### config.mk
export PLATFORM = ihp-sg13g2
export DESIGN_NAME = mbf_scale_cfg_sequencer
export DESIGN_NICKNAME = d
export VERILOG_FILES = /design/src/rtl/mbf_scale_cfg_sequencer.sv
export SDC_FILE = /design/constraint.sdc
export NUM_CORES = 1
export LEC_CHECK = 0
export BUFFER_PORTS_ARGS = -buffer_cell sg13g2_buf_2
export CAP_MARGIN = 20
export CELL_PAD_IN_SITES_DETAIL_PLACEMENT = 2
export CELL_PAD_IN_SITES_GLOBAL_PLACEMENT = 2
export CORE_MARGIN = 17
export CORE_UTILIZATION = 32
export CTS_BUF_LIST = sg13g2_buf_16
export DETAILED_ROUTE_END_ITERATION = 12
export PLACE_DENSITY_LB_ADDON = 0.08
export SYNTH_ARGS = -nofsm -noshare
export SYNTH_HDL_FRONTEND = slang
export SYNTH_SLANG_ARGS = --single-unit
### constraint.sdc
create_clock -name CLK -period 1.1 [get_ports CLK]
set_input_delay 0.11 -clock CLK [delete_from_list [all_inputs] [get_ports CLK]]
set_output_delay 0.11 -clock CLK [all_outputs]
set_load 0.05 [all_outputs]
### src/rtl/mbf_scale_cfg_sequencer.sv
// Scale-stage configuration master: walks the selected slaves in ascending order through the
// isConfig/ACK/ConfigDone handshake with timeout supervision. Optional clamp: MBF_SCALE_CFG_CLAMP_EN.
module mbf_scale_cfg_sequencer #(
  parameter int NUM_SLAVES     = 4,
  parameter int CFG_WIDTH      = 24,
  parameter int TIMEOUT_CYCLES = 64,
  parameter int SHIFT_MAX      = 30
) (
  input  logic                  CLK,
  input  logic                  nRST,
  input  logic                  Cfg_Start,
  input  logic [CFG_WIDTH-1:0]  Cfg_Value,
  input  logic [NUM_SLAVES-1:0] Cfg_Mask,
  output logic [NUM_SLAVES-1:0] Slave_isConfig,
  output logic [CFG_WIDTH-1:0]  Slave_Config_Data,
  input  logic [NUM_SLAVES-1:0] Slave_ACK,
  input  logic [NUM_SLAVES-1:0] Slave_Done,
  output logic                  Busy,
  output logic                  Cfg_Done,
  output logic                  Cfg_Error,
`ifdef MBF_SCALE_CFG_CLAMP_EN
  output logic                  Cfg_Clamped,
`endif
  output logic [3:0]            Err_Slave_Idx
);

  localparam int IDXW = 5;
  localparam int CNTW = $clog2(TIMEOUT_CYCLES);
  localparam logic [IDXW-1:0] IDX_END  = IDXW'(NUM_SLAVES);
  localparam logic [CNTW-1:0] TMO_LAST = CNTW'(TIMEOUT_CYCLES - 1);

  typedef enum logic [2:0] {
    IDLE,
    SCAN,
    REQ,
    WAIT_DONE,
    RELEASE,
    FINISH
  } state_t;

  state_t                state, stateNext;
  logic [IDXW-1:0]       idx;
  logic [CNTW-1:0]       tmoCnt;
  logic [CFG_WIDTH-1:0]  valLat, valIn;
  logic [NUM_SLAVES-1:0] maskLat, sel;
  logic                  accept, idxInc, tmoHit, tmoLast, waiting;
  logic                  curAck, curDone, curMask;

  // One-hot select; shifts out to zero once the index runs past the last slave.
  assign sel     = NUM_SLAVES'(1) << idx;
  assign curAck  = |(Slave_ACK & sel);
  assign curDone = |(Slave_Done & sel);
  assign curMask = |(maskLat & sel);
  assign tmoLast = (tmoCnt == TMO_LAST);
  assign waiting = (state == REQ) || (state == WAIT_DONE) || (state == RELEASE);

`ifdef MBF_SCALE_CFG_CLAMP_EN
  logic clampHit;
  assign clampHit = (Cfg_Value > CFG_WIDTH'(SHIFT_MAX));
  assign valIn    = clampHit ? CFG_WIDTH'(SHIFT_MAX) : Cfg_Value;
`else
  assign valIn    = Cfg_Value;
`endif

  // Combinational outputs so an async reset or a timeout drops isConfig in the same cycle.
  assign Slave_isConfig    = ((state == REQ) || (state == WAIT_DONE)) ? sel : '0;
  assign Slave_Config_Data = waiting ? valLat : '0;

  always_ff @(posedge CLK or negedge nRST) begin
    if (!nRST) state <= IDLE;
    else       state <= stateNext;
  end

  always_comb begin
    // NOTE: every output of this block gets a default first so no path can infer a latch.
    stateNext = state;
    accept    = 1'b0;
    idxInc    = 1'b0;
    tmoHit    = 1'b0;
    unique case (state)
      IDLE: begin
        if (Cfg_Start) begin
          accept    = 1'b1;
          stateNext = SCAN;
        end
      end
      SCAN: begin
        if (idx >= IDX_END) stateNext = FINISH;
        else if (curMask)   stateNext = REQ;
        else                idxInc    = 1'b1;
      end
      REQ: begin
        // A slave re-entering config from its work state may answer Done without ACK.
        if (curDone)      stateNext = RELEASE;
        else if (curAck)  stateNext = WAIT_DONE;
        else if (tmoLast) tmoHit    = 1'b1;
      end
      WAIT_DONE: begin
        if (curDone)      stateNext = RELEASE;
        else if (tmoLast) tmoHit    = 1'b1;
      end
      RELEASE: begin
        if (!curAck) begin
          idxInc    = 1'b1;
          stateNext = SCAN;
        end else if (tmoLast) begin
          tmoHit = 1'b1;
        end
      end
      FINISH:  stateNext = IDLE;
      default: stateNext = IDLE;
    endcase
    if (tmoHit) stateNext = FINISH;
  end

  // NOTE: sequential state uses non-blocking assignments so every register samples pre-edge values.
  always_ff @(posedge CLK or negedge nRST) begin
    if (!nRST) begin
      idx           <= '0;
      tmoCnt        <= '0;
      valLat        <= '0;
      maskLat       <= '0;
      Busy          <= 1'b0;
      Cfg_Done      <= 1'b0;
      Cfg_Error     <= 1'b0;
      Err_Slave_Idx <= '0;
`ifdef MBF_SCALE_CFG_CLAMP_EN
      Cfg_Clamped   <= 1'b0;
`endif
    end else begin
      Cfg_Done <= (state == FINISH);
      if (accept) begin
        valLat        <= valIn;
        maskLat       <= Cfg_Mask;
        idx           <= '0;
        Busy          <= 1'b1;
        Cfg_Error     <= 1'b0;
        Err_Slave_Idx <= '0;
`ifdef MBF_SCALE_CFG_CLAMP_EN
        Cfg_Clamped   <= clampHit;
`endif
      end else if (state == FINISH) begin
        Busy <= 1'b0;
      end
      if (idxInc) idx <= idx + IDXW'(1);
      if (tmoHit) begin
        Cfg_Error     <= 1'b1;
        Err_Slave_Idx <= idx[3:0];
      end
      // Counter restarts on every state entry and only runs in the three wait states.
      tmoCnt <= (waiting && (stateNext == state)) ? tmoCnt + CNTW'(1) : '0;
    end
  end

endmodule

======== Yosys cells after proc, flatten, opt, wreduce, memory -nomap -nowiden ========
Index checks and enable logic that the tools add are counted.
word-level totals
  flip-flop bits (word level) ............. 49
  bits in latches ......................... 0
  bits in writable memories ............... 0
  memory bits (read-only) ................. 0
  input bits .............................. 39
  output and inout bits ................... 35
  word-level logic and storage cells ...... 65
  memories ................................ 0
cells by class
  add/sub/neg operators ................... 2
  multiply operators ...................... 0
  div/mod/pow operators ................... 0
  magnitude comparators ................... 1
  equal/unequal tests ..................... 7
  shift-type cells ........................ 1
  multiplexer cells ....................... 32
  bitwise operators ....................... 3
  reductions and logical operators ........ 10
operator list
  kind                   number
  $mux W24               1
  $mux W3                8
  $pmux W3 S5            1
  $mux W1                14
  $and A4 B4 Y4          3
  $mux W4                3
  $reduce_or A4 Y1       3
  $mux W5                2
  $add A6 B1 Y6 const B  1
  $eq A3 B2 Y1 const B   2
  $eq A3 B3 Y1 const B   2
  $eq A6 B6 Y1 const B   1
  $mux W6                1
  $reduce_bool A2 Y1     3
  $add A5 B1 Y5 const B  1
  $ge A5 B3 Y1 const B   1
  $shl A1 B5 Y4 const A  1
  $eq A3 B1 Y1 const B   1
  $eq A3 B3 Y1           1
  $logic_not A3 Y1       1
  $pmux W1 S3            1
  $logic_or A1 B1 Y1     2
  $pmux W1 S2            1
  $logic_and A1 B1 Y1    1

======== Longest topological paths before layout ========
Gate-level depths: netlist of run 1.
  depth after elaboration ................. 10
  depth in mapped cells ................... 7
  gate-level depth less buffers ........... 5

======== Least setup slack after synthesis of run 1 ========
No wires, ideal clock.
  path type ............................... register -> output
  from .................................... register state[1]
  to ...................................... output Slave_isConfig[0]
  arrival time ............................ 1.071 ns
  required time ........................... 0.990 ns
  path slack .............................. -0.081 ns
  stages on the path, launching flop included .. 6
  path buffers ............................ 1
  cell sequence ........................... dfrbpq_1 buf_4 inv_1 nor2_1 nand2_1 nor3_1
on the way
  longest elaborated chain between the ends .. 3
  elaborated cells between the ends (all ways) .. 4
  classes of those cells .................. eq/ne (2); mux (1); reduce/logical (1)
ends and longest elaborated chain
  what                    line  text
  from (decl)             41    state_t state, stateNext;
  from (signal assigned)  71    else state <= stateNext;
  $eq A3 B2 Y1            66    assign Slave_isConfig = ((state == REQ) || (state == WAIT_DONE)) ? sel : '0;
  $logic_or A1 B1 Y1 (*)  66
  $mux W4 (*)             66
  to (decl)               14    output logic [NUM_SLAVES-1:0] Slave_isConfig,
Mark *: on every way between the ends. The rest lies on a longest branch, timed or not.

======== Worst setup path in the final report of run 1 ========
  from .................................... register idx[1]
  to ...................................... register Err_Slave_Idx[0]
on the way
  longest elaborated chain between the ends .. 7
  elaborated cells between the ends (all ways) .. 12
  classes of those cells .................. shift (1); mux (6); bitwise (2); reduce/logical (3)
ends and longest elaborated chain
  what                                           line  text
  from (decl)                                    42    logic [IDXW-1:0] idx;
  from (signal assigned)                         145   if (idxInc) idx <= idx + IDXW'(1);
  $shl A1 B5 Y4 (*)                              50    assign sel = NUM_SLAVES'(1) << idx;
  $and A4 B4 Y4                                  51    assign curAck = |(Slave_ACK & sel);
  $reduce_or A4 Y1                               51
  $mux W1                                        95    else if (curAck) stateNext = WAIT_DONE;
  $mux W1                                        94    if (curDone) stateNext = RELEASE;
  $pmux W1 S3 (*)                                80    unique case (state)
  $mux W4 or $reduce_bool A2 Y1 (tied branches)  -
  to (signal assigned)                           148   Err_Slave_Idx <= idx[3:0];
  to (decl)                                      24    output logic [3:0] Err_Slave_Idx
Marked as above.
A chain may end at the register's enable or synchronous reset.

==> results of run 1 <==
==> logic make-up after synthesis <==
logic type	count (synthesis)
AO/OA/AOI/OAI	23
flip-flops	49
multiplexers	37
buffers and inverters	17
AND/OR/NAND/NOR	88
XOR/XNOR	5
==> power groups by stage <==
stage / clock [mW] / combinational [mW] / sequential (mW)
2_1_floorplan: 0 / 2.00 / 3.53
3_3_place_gp: 0 / 2.83 / 3.53
3_5_place_dp: 0 / 2.86 / 3.56
4_1_cts: 1.79 / 3.54 / 3.56
5_1_grt: 1.86 / 4.07 / 3.61
6_report: 1.76 / 3.81 / 3.55
==> what timing repair did <==
action	CTS	global route
setup endpoints to repair	65	73
pin swaps	16	11
resized for setup	81	31
setup buffers	5	10
==> cells in the final DEF, fill, tap and decap left out, drive strengths merged <==
master | Yosys | routed
dfrbpq | 49 | 49
inv | 7 | 14
or2 | 5 | 5
buf | 10 | 153
a22oi | 3 | 3
a21oi | 6 | 6
nor2b | 24 | 24
o21ai | 6 | 6
mux4 | 3 | 3
and2 | 6 | 6
nand2b | 4 | 4
a221oi | 2 | 2
nor4 | 3 | 3
nand4 | 3 | 3
nor2 | 16 | 16
nand3 | 3 | 3
or3 | 3 | 3
mux2 | 34 | 34
xor2 | 2 | 2
xnor2 | 3 | 3
a21o | 6 | 6
nand2 | 15 | 15
nor3 | 6 | 6
==> cell usage after synthesis <==
| cell | n | area share |
|---|---|---|
| sg13g2_xnor2_1 | 3 | 0.0098 |
| sg13g2_buf_4 | 2 | 0.0065 |
| sg13g2_buf_2 | 3 | 0.0061 |
| sg13g2_nand3_1 | 3 | 0.0061 |
| sg13g2_mux2_1 | 32 | 0.13 |
| sg13g2_nor3_1 | 5 | 0.010 |
| sg13g2_and2_1 | 5 | 0.010 |
| sg13g2_nand2b_1 | 4 | 0.0081 |
| sg13g2_nand2_2 | 1 | 0.0024 |
| sg13g2_a21oi_2 | 1 | 0.0033 |
| sg13g2_and2_2 | 1 | 0.0024 |
| sg13g2_o21ai_1 | 6 | 0.012 |
| sg13g2_or2_1 | 3 | 0.0061 |
| sg13g2_or3_1 | 3 | 0.0085 |
| sg13g2_dfrbpq_1 | 49 | 0.54 |
| sg13g2_nand2_1 | 14 | 0.023 |
| sg13g2_nor2_1 | 16 | 0.026 |
| sg13g2_xor2_1 | 2 | 0.0065 |
| sg13g2_nor4_2 | 2 | 0.0098 |
| sg13g2_a22oi_1 | 3 | 0.0073 |
| sg13g2_or2_2 | 2 | 0.0049 |
| sg13g2_mux4_1 | 3 | 0.026 |
| sg13g2_a21o_1 | 6 | 0.017 |
| sg13g2_nand4_1 | 3 | 0.0073 |
| sg13g2_buf_8 | 2 | 0.011 |
| sg13g2_a21oi_1 | 5 | 0.010 |
| sg13g2_nor3_2 | 1 | 0.0037 |
| sg13g2_mux2_2 | 2 | 0.0089 |
| sg13g2_nor4_1 | 1 | 0.0024 |
| sg13g2_inv_1 | 7 | 0.0085 |
| sg13g2_buf_16 | 1 | 0.010 |
| sg13g2_nor2b_1 | 24 | 0.049 |
| sg13g2_a221oi_1 | 2 | 0.0065 |
| sg13g2_buf_1 | 2 | 0.0033 |
==> worst paths after layout <==
kind | start | endpoint | slack [ps]
max | idx[1]$_DFFE_PN0P_ | Err_Slave_Idx[0]$_DFFE_PN0P_ | -90
min | Cfg_Value[5] | valLat[5]$_DFFE_PN0P_ | 140
max reg2reg | idx[1]$_DFFE_PN0P_ | Err_Slave_Idx[0]$_DFFE_PN0P_ | -90
min reg2reg | Busy$_DFFE_PN0P_ | Busy$_DFFE_PN0P_ | 300
max in group asynchronous | nRST | valLat[23]$_DFFE_PN0P_ | 580
min in group asynchronous | nRST | idx[1]$_DFFE_PN0P_ | 210
==> worst register-to-register path: stages, from the launching register on <==
cell,delay (ps)
sg13g2_dfrbpq_2,230
sg13g2_buf_2,110
sg13g2_or2_2,130
sg13g2_a221oi_1,200
sg13g2_o21ai_1,110
sg13g2_nand2_2,120
sg13g2_mux2_1,180
==> metrics by stage <==
step	cell area, um^2	hold slack [ps]	utilization
6_report	6650	139	0.499
5_1_grt	6650	118	0.499
4_1_cts	6400	126	0.480
3_5_place_dp	5470	294	0.410
3_3_place_gp	5470	291	0.410
2_1_floorplan	4480	207	-
==> sequential cells by signal (all words and copies together), names as in the netlist <==
signal         count
Busy               1
Cfg_Done           1
Cfg_Error          1
Err_Slave_Idx      4
idx                5
maskLat            4
state              3
tmoCnt             6
valLat            24
==> cell type report <==
cell class	instances	area, um^2
clock inverters	7	38.1
fillers	808	6690
inverters	7	41.7
multi-input cells	153	2040
clock buffers	9	408
repair buffers	144	1710
flip-flops and latches	49	2410
==> routing by layer <==
metal | track usage | vias up | part of all wire
Metal5 | 0 | - | 0
Metal4 | 0 | 0 | 0.0019
Metal2 | 0.158 | 952 | 0.54
Metal1 | - | 1096 | -
Metal3 | 0.102 | 4 | 0.45
==> run_results.csv, run 1 <==
group,metric,value,unit
critical_path,crit_path_top_delay_cell,"sg13g2_dfrbpq_2",
route,detail_route.wirelength,10600,um
timing,drv_fanout,0,
synthesis,synth_cells,219,
route,metal2_length,5760,um
cells_and_area,layout-drive-gt1-share,0.461,
clock_network,clock_tree.buffer_depth,2,
die,floorplan.die_area,23100,um^2
global_route,largest_net_degree_at_the_start_of_global_routing,9,
route,wl_per_cell,28.7,um
critical_path,timing.critical_path.depth,6,
die,fp.dieH,152,um
route,first_iter_violations,42,
critical_path,maximum_single_stage_delay_on_the_critical_path,230,ps
die,io_pins,74,
die,rows,30,
synthesis,muxShareOfSynthArea,0.165,
timing,worst_pin_slew,236,ps
placement,post-place-cells,339,
pwr,power_density,1370,nW/um^2
die,floorplan.initialDensity,0.335,
cells_and_area,finished_layout_cells,369,
clock_network,tritoncts,"built",
synthesis,synthesized_area_fraction_occupied_by_ao_oa_aoi_and_oai_cells,0.0565,
pwr,power.static_leakage,474,nW
clock_network,cts_hold_repair.buffers,0,
timing,final.min_clock_period,1190,ps
pwr,power.share.sequential,0.389,
critical_path,end_kind,"register",
global_route,antenna_found_initial,0,
global_route,globalRouteOverflowTotal,0,
pwr,p_total,9.13,mW
cells_and_area,area_added_between_synthesis_and_finish,49.0,%
pwr,irDropWorstVdd,24.7,mV
pwr,power.switching,2.55,mW
synthesis,netlist_area,4460,um^2
clock_network,path_clk_slew,20,ps
cells_and_area,final_net_count,403,
synthesis,yosys_warnings,1,
die,tapCellCount,0,
pwr,share_clk_of_total_power,0.193,
timing,worst_slew_margin_rel,0.906,
clock_network,clockRootBuffer,"sg13g2_buf_16",
route,wl_metal3,4800,um
die,die-width,152,um
clock_network,numCtsBuffers,9,
synthesis,synth_seq_area_share,0.538,
synthesis,xor_xnor_share_of_the_synthesized_area,0.0163,
timing,worst_case_setup_margin_in_the_final_layout,-91.2,ps
timing,number_of_hold_violations_in_the_final_report,0,
critical_path,cp_data_arrival_time,1230,ps
clock_network,clock_tree.htree_level_count,3,
critical_path,criticalPathCategory,"reg -> reg",
synthesis,synth_comb_area_leader,"simple AND/OR/NAND/NOR gates",
placement,gpl.final_weighted_congestion,0.557,
placement,hpwl,8250,um
placement,numPortBuffers,73,
pwr,internal_power,6.58,mW
timing,final-setup-viol-count,18,
route,first_pass_detailed_route_iteration_total,4,
timing,setup_repair_after_global_routing_missed_its_margin,"true",
cells_and_area,antenna_cells,0,
worst_hold_path,whs_path_depth,2,
die,design.core.area,13300,um^2
route,drtAntennaViolNets,0,
timing,tns,-949,ps
global_route,number_of_global_route_vias_before_repair,2374,
synthesis,ys_seq_elements,49,
critical_path,critical_path.n_buffers_inverters,1,
timing,finalClockSkew,4.15,ps
timing,post-route-period-util,1.08,
pwr,netSwitchingFraction,0.279,
timing,timing.final.max_slew_violations,0,
route,detailroute.via_count,2052,
synthesis,synth.lib_cells_used.distinct,34,
synthesis,synth_simple_gate_area_share,0.180,
clock_network,cts_sinks,49,
critical_path,critPathLaunchType,"register",
worst_hold_path,hold_path_class,"in -> reg",
critical_path,worst_path_dominant_cell_family,"compound AO/OA/AOI/OAI gates",
status,status,"complete, but fails checks",
critical_path,critPathRequiredTime,1140,ps
route,vias_per_cell,5.56,
status,failed_checks,"setup timing",
route,metal4_wire_length,20,um
timing,max_clock_freq,839,MHz
critical_path,worstRegToRegCells,6,
route,drc_errors,0,
clock_network,clk-insertion-delay-late,160,ps
critical_path,timing.critical_path.cells,"buf_2 -> or2_2 -> a221oi_1 -> o21ai_1 -> nand2_2 -> mux2_1",
synthesis,synthesis.area_per_instance,20.4,um^2
global_route,grt_use_total,0.0635,
synthesis,synth_fp_nets,258,
flow_run,drv.max_cap_violation_count,0,
critical_path,worstPathMaxFanout,8,
global_route,grt_pass1_wl,16700,um
pwr,pwr-share-comb,0.418,
placement,dp_slack,-131,ps
Power figures use the tool's default switching activity.
==> inputs of run 2 (changes only) <==
--- a/config.mk
+++ b/config.mk
@@ -10,7 +10,7 @@
 export CELL_PAD_IN_SITES_DETAIL_PLACEMENT = 2
 export CELL_PAD_IN_SITES_GLOBAL_PLACEMENT = 2
 export CORE_MARGIN = 17
-export CORE_UTILIZATION = 32
+export CORE_UTILIZATION = 36
 export CTS_BUF_LIST = sg13g2_buf_16
 export DETAILED_ROUTE_END_ITERATION = 12
 export PLACE_DENSITY_LB_ADDON = 0.08
==> constraint.sdc (replaced) <==
create_clock -name CLK -period 1.35 [get_ports CLK]
set_input_delay 0.135 -clock CLK [delete_from_list [all_inputs] [get_ports CLK]]
set_output_delay 0.135 -clock CLK [all_outputs]
set_load 0.05 [all_outputs]
==> run 2 against run 1 <==
  * The run now ends clean
  * Largest cell class unchanged
  * Power decreased by 29%
  * Die area decreased by 8.7%
  * Final cell count decreased by 11%
  * Global-route usage decreased by 0.25 points
  * Non-clock buffer count decreased by 41
  * Combinational power decreased by 43%
  * Largest power group is now registers
  * Final area decreased by 14%
  * Utilization decreased by 1.4 points
  * Sequential cell count unchanged
  * Maximum frequency decreased by 5.6%
==> run_results.csv, run 2 (synthesized netlist as in run 1, its figures left out) <==
group,metric,value,unit
status,status,"finished clean",
cells_and_area,fillerInstances,713,
global_route,antenna_found_initial,0,
timing,post-route-period-util,0.935,
timing,final-setup-viol-count,0,
flow_run,drv.max_cap_violation_count,0,
critical_path,end_kind,"register",
placement,post_dp_cell_area,5200,um^2
timing,number_of_hold_violations_in_the_final_report,0,
route,wl_per_cell,28.5,um
pwr,power_density,1140,nW/um^2
global_route,globalRouteOverflowTotal,0,
worst_hold_path,hold-path-endpoint,"valLat[8]$_DFFE_PN0P_",
critical_path,register_to_register_setup_slack,90,ps
cells_and_area,regMostFlops,"valLat",
global_route,grt_pass1_wl,14600,um
global_route,grt_use_total,0.0609,
route,vias_per_cell,5.67,
clock_network,numCtsBuffers,9,
critical_path,crit_path_top_delay_cell,"sg13g2_mux4_1",
cells_and_area,multiInputGateArea,1870,um^2
critical_path,critical_path.reg2reg.startpoint,"idx[1]$_DFFE_PN0P_",
timing,final.min_clock_period,1260,ps
cells_and_area,mostFrequentLayoutCell,"sg13g2_buf_2",
die,io_pins,74,
clock_network,tritoncts,"built",
critical_path,cp_data_arrival_time,1280,ps
route,detailroute.via_count,1859,
cells_and_area,layout-drive-gt1-share,0.317,
worst_hold_path,hold_path_class,"in -> reg",
route,detail_route.wirelength,9360,um
die,design.core.area,11700,um^2
route,metal2_length,5010,um
global_route,number_of_global_route_vias_before_repair,2125,
cells_and_area,largest_register_ff_count,24,
timing,max_clock_freq,792,MHz
clock_network,clockRootBuffer,"sg13g2_buf_16",
timing,tns,0,ps
route,wl_metal3,4330,um
placement,hpwl,7530,um
worst_hold_path,worstHoldStart,"Cfg_Value[8]",
placement,gpl.final_weighted_congestion,0.530,
die,die-width,145,um
cells_and_area,top_regs,"valLat x24, tmoCnt x6, idx x5",
route,drtAntennaViolNets,0,
die,floorplan.die_area,21100,um^2
placement,dp_slack,60.5,ps
critical_path,worstPathMaxFanout,8,
critical_path,worstRegToRegCells,6,
route,first_pass_detailed_route_iteration_total,4,
die,tapCellCount,0,
critical_path,criticalPathCategory,"reg -> reg",
die,floorplan.initialDensity,0.380,
placement,numPortBuffers,73,
timing,worst_slew_margin_rel,0.909,
critical_path,timing.critical_path.cells,"buf_2 -> mux4_1 -> and2_2 -> a22oi_1 -> nand2_2 -> nor3_1",
timing,drv_fanout,0,
clock_network,clock_tree.htree_level_count,3,
route,drc_errors,0,
critical_path,critPathRequiredTime,1360,ps
die,fp.dieH,145,um
cells_and_area,final_cell_area,5690,um^2
critical_path,critPathLaunchType,"register",
pwr,p_total,6.47,mW
clock_network,clock_tree.buffer_depth,2,
timing,worst_case_setup_margin_in_the_final_layout,87.8,ps
cells_and_area,final_cell_mix,"75 x sg13g2_buf_2, 48 x sg13g2_dfrbpq_1, 32 x sg13g2_mux2_1",
pwr,irDropWorstVdd,13.2,mV
cells_and_area,layout.area.seq,2400,um^2
timing,timing.final.max_slew_violations,0,
die,rows,28,
critical_path,maximum_single_stage_delay_on_the_critical_path,260,ps
route,first_iter_violations,58,
clock_network,cts_sinks,49,
critical_path,regToRegEndpoint,"state[1]$_DFF_PN0_",
clock_network,clk-insertion-delay-late,160,ps
pwr,power.static_leakage,415,nW
route,metal4_wire_length,22,um
timing,finalClockSkew,3.16,ps
worst_hold_path,whs_path_depth,2,
cells_and_area,antenna_cells,0,
cells_and_area,area_added_between_synthesis_and_finish,27.4,%
clock_network,path_clk_slew,20,ps
global_route,largest_net_degree_at_the_start_of_global_routing,9,
cells_and_area,final_net_count,362,
timing,worst_pin_slew,228,ps
==> run 2: worst max-delay path by stage <==
stage / start / end / slack [ps] / cells past startpoint
final: idx[1]$_DFFE_PN0P_ / state[1]$_DFF_PN0_ / 90 / 6
after global routing: state[2]$_DFF_PN0_ / Slave_Config_Data[10] / -0.8 / 6
after CTS: state[2]$_DFF_PN0_ / Slave_Config_Data[10] / 30 / 6
after detailed placement: idx[1]$_DFFE_PN0P_ / tmoCnt[2]$_DFF_PN0_ / 60 / 6
after global placement: state[2]$_DFF_PN0_ / Slave_Config_Data[3] / 80 / 6
after floorplan: state[1]$_DFF_PN0_ / Slave_isConfig[0] / 140 / 5
==> run 2: repair_timing <==
| item | 4_1_cts | 5_1_grt |
|---|---|---|
| setup buffers | 0 | 1 |
| gates resized for setup | 2 | 5 |
| hold endpoints to repair | 0 | 0 |
| hold buffers | 0 | 0 |
| pin swaps | 0 | 1 |
| cloned | 0 | 0 |
| setup endpoints to repair | 19 | 24 |
==> run 2: report_power, final <==
part,internal [mW],switching (mW)
sequential,2.69,0.187
combinational,0.968,1.19
clock,0.984,0.440
==> run 2: critical path: cells and delay by family, from the launching register on <==
kind	cells	cell delay, ps
multiplexers	1	260
AND/OR/NAND/NOR	3	420
flip-flops	1	180
buffers and inverters	1	140
AO/OA/AOI/OAI	1	100
==> run 2: area by class of cell <==
class                      instances  share of cell area
clock inverter                     7             0.00670
clock buffer                       9              0.0718
timing repair buffer             103               0.163
inverter                           7             0.00670
sequential                        49               0.422
multi-input combinational        153               0.329
==> run 2: metal layers <==
layer / vias up / track usage / part of all wire
Metal5: - / 0 / 0
Metal4: 0 / 0 / 0.0024
Metal3: 2 / 0.0984 / 0.46
Metal2: 845 / 0.152 / 0.54
Metal1: 1012 / - / -
==> run 2: per-stage QoR <==
stage,hold WS (ps),instances,utilization
finish,168,328,0.485
global route,153,328,0.485
CTS,152,327,0.481
detailed placement,293,311,0.443
global placement,289,311,0.443
floorplan,232,219,-
==> inputs of run 3 (changes only) <==
--- a/config.mk
+++ b/config.mk
@@ -11,9 +11,8 @@
 export CELL_PAD_IN_SITES_GLOBAL_PLACEMENT = 2
 export CORE_MARGIN = 17
 export CORE_UTILIZATION = 36
-export CTS_BUF_LIST = sg13g2_buf_16
 export DETAILED_ROUTE_END_ITERATION = 12
-export PLACE_DENSITY_LB_ADDON = 0.08
+export PLACE_DENSITY = 0.78
 export SYNTH_ARGS = -nofsm -noshare
 export SYNTH_HDL_FRONTEND = slang
 export SYNTH_SLANG_ARGS = --single-unit
==> run 3 against run 2 <==
  * Via count rose by 3.0%
  * Largest power group unchanged
  * Sequential cell count unchanged
  * Critical path depth increased by 1
  * Sequential share of layout area grew 0.23 points
  * Critical endpoint is now Slave_Config_Data[19]
  * Sequential power is essentially flat
==> run_results.csv, run 3 (synthesized netlist as in run 1, its figures left out) <==
group,metric,value,unit
die,design.core.area,11700,um^2
critical_path,register_to_register_setup_slack,110,ps
cells_and_area,multiInputGateArea,1910,um^2
placement,post-place-cells,314,
global_route,globalRouteOverflowTotal,0,
route,first_pass_detailed_route_iteration_total,3,
pwr,power.switching,1.77,mW
timing,hold_slack,86.3,ps
clock_network,path_clk_slew,50,ps
worst_hold_path,hold_path_class,"in -> reg",
die,floorplan.die_area,21100,um^2
placement,post_dp_cell_area,5210,um^2
pwr,power.static_leakage,412,nW
global_route,grt_pass1_wl,14800,um
critical_path,critPathLaunchType,"register",
cells_and_area,layout.core_utilization,0.483,
die,floorplan.initialDensity,0.380,
critical_path,cp_data_arrival_time,1160,ps
global_route,grt_use_total,0.0622,
placement,numPortBuffers,73,
timing,max_clock_freq,775,MHz
critical_path,worstPathMaxFanout,7,
pwr,power_density,1040,nW/um^2
die,io_pins,74,
die,rows,28,
timing,timing.final.max_slew_violations,0,
clock_network,numCtsBuffers,9,
global_route,largest_net_degree_at_the_start_of_global_routing,9,
timing,setup_repair_after_global_routing_missed_its_margin,"true",
route,first_iter_violations,80,
timing,post-route-period-util,0.956,
critical_path,regToRegEndpoint,"Err_Slave_Idx[2]$_DFFE_PN0P_",
timing,final-setup-viol-count,0,
timing,finalClockSkew,5.43,ps
cells_and_area,layout-drive-gt1-share,0.343,
timing,worst_pin_slew,237,ps
cells_and_area,mostFrequentLayoutCell,"sg13g2_buf_2",
cells_and_area,final_cell_mix,"58 x sg13g2_buf_2, 45 x sg13g2_dfrbpq_1, 32 x sg13g2_mux2_1",
critical_path,critical_path.reg2reg.startpoint,"idx[1]$_DFFE_PN0P_",
timing,number_of_hold_violations_in_the_final_report,0,
die,die-width,145,um
route,detailroute.via_count,1914,
worst_hold_path,whs_path_depth,2,
pwr,p_total,5.90,mW
placement,gpl.final_weighted_congestion,0.497,
route,wl_per_cell,28.7,um
cells_and_area,top_regs,"valLat x24, tmoCnt x6, idx x5",
clock_network,clock_tree.buffer_depth,2,
pwr,netSwitchingFraction,0.300,
pwr,share_clk_of_total_power,0.101,
die,fp.dieH,145,um
cells_and_area,layout.area.seq,2410,um^2
cells_and_area,area_added_between_synthesis_and_finish,27.0,%
critical_path,criticalPathCategory,"reg -> out",
route,detail_route.wirelength,9620,um
cells_and_area,finished_layout_cells,335,
pwr,internal_power,4.13,mW
cells_and_area,fillerInstances,731,
critical_path,critPathCapture,"Slave_Config_Data[19]",
clock_network,clock_tree.htree_level_count,3,
critical_path,critPathRequiredTime,1220,ps
clock_network,tritoncts,"built",
placement,hpwl,7590,um
pwr,irDropWorstVdd,8.82,mV
pwr,power.share.sequential,0.493,
timing,final.min_clock_period,1290,ps
route,drc_errors,0,
route,vias_per_cell,5.71,
cells_and_area,final_cell_area,5670,um^2
clock_network,cts_sinks,49,
timing,drv_fanout,0,
critical_path,worstSetupStartpoint,"state[0]$_DFF_PN0_",
route,drtAntennaViolNets,0,
clock_network,clockRootBuffer,"sg13g2_buf_4",
pwr,pwr-share-comb,0.406,
cells_and_area,antenna_cells,0,
die,tapCellCount,0,
cells_and_area,final_net_count,369,
timing,worst_slew_margin_rel,0.906,
global_route,antenna_found_initial,0,
cells_and_area,largest_register_ff_count,24,
cells_and_area,regMostFlops,"valLat",
clock_network,clk-insertion-delay-late,240,ps
clock_network,cts_hold_repair.buffers,0,
flow_run,drv.max_cap_violation_count,0,
status,status,"finished clean",
critical_path,end_kind,"output pin",
global_route,number_of_global_route_vias_before_repair,2198,
critical_path,worstRegToRegCells,6,
==> run 3: cell types whose count changed in the layout (fill, tap and decap cells not counted), sizes merged <==
cell  change
buf       +7
==> run 3: worst min-delay path by stage <==
stage	startpoint	to	slack, ps
after global placement	Busy$_DFFE_PN0P_	Busy$_DFFE_PN0P_	290
after detailed placement	Busy$_DFFE_PN0P_	Busy$_DFFE_PN0P_	300
after floorplan	nRST	Busy$_DFFE_PN0P_	230
final	Cfg_Value[7]	valLat[7]$_DFFE_PN0P_	90
after CTS	Cfg_Mask[0]	maskLat[0]$_DFFE_PN0P_	80
after global routing	Cfg_Mask[0]	maskLat[0]$_DFFE_PN0P_	60
==> run 3: per-layer routing <==
layer   routed length, um  GRT usage  part of all wire
Metal5                  0          0                 0
Metal3               3740     0.0912              0.39
Metal4                  3          0           0.00031
Metal2               5870      0.167              0.61
==> run 3: per-stage QoR <==
stage	worst slack, ps	TNS [ps]
2_1_floorplan	144	0
3_3_place_gp	91.8	0
3_5_place_dp	38.9	0
4_1_cts	18.4	0
5_1_grt	-52.2	-460
6_report	59.2	0
==> run 3: final cells by class <==
cell class / count / area share
clock inverters: 7 / 0.00672
clock buffers: 9 / 0.0230
repair buffers: 110 / 0.202
inverters: 7 / 0.00704
multi-input cells: 153 / 0.336
flip-flops and latches: 49 / 0.425
==> run 3: power groups by stage <==
| stage | registers (mW) | logic, mW | clock network [mW] |
|---|---|---|---|
| 4_1_cts | 2.91 | 2.20 | 0.605 |
| 3_5_place_dp | 2.92 | 2.13 | 0 |
| 2_1_floorplan | 2.87 | 1.61 | 0 |
| 6_report | 2.91 | 2.40 | 0.595 |
| 5_1_grt | 2.96 | 2.58 | 0.657 |
| 3_3_place_gp | 2.91 | 2.09 | 0 |
==> run 3: what timing repair did <==
action                                 in CTS  in global routing
setup buffers                               1                  4
pin swaps                                   1                  3
gates resized for setup                    15                 32
endpoints found under the hold margin       0                  0
setup endpoints to repair                  24                 40
==> run 3: critical path, cell delays in order, from the launching register on <==
cell             delay [ps]
sg13g2_dfrbpq_2         230
sg13g2_nand2b_2         130
sg13g2_nor2_2            80
sg13g2_nor2_1            70
sg13g2_buf_8             90
sg13g2_buf_2            110
sg13g2_nor2b_1           80
sg13g2_buf_4            140
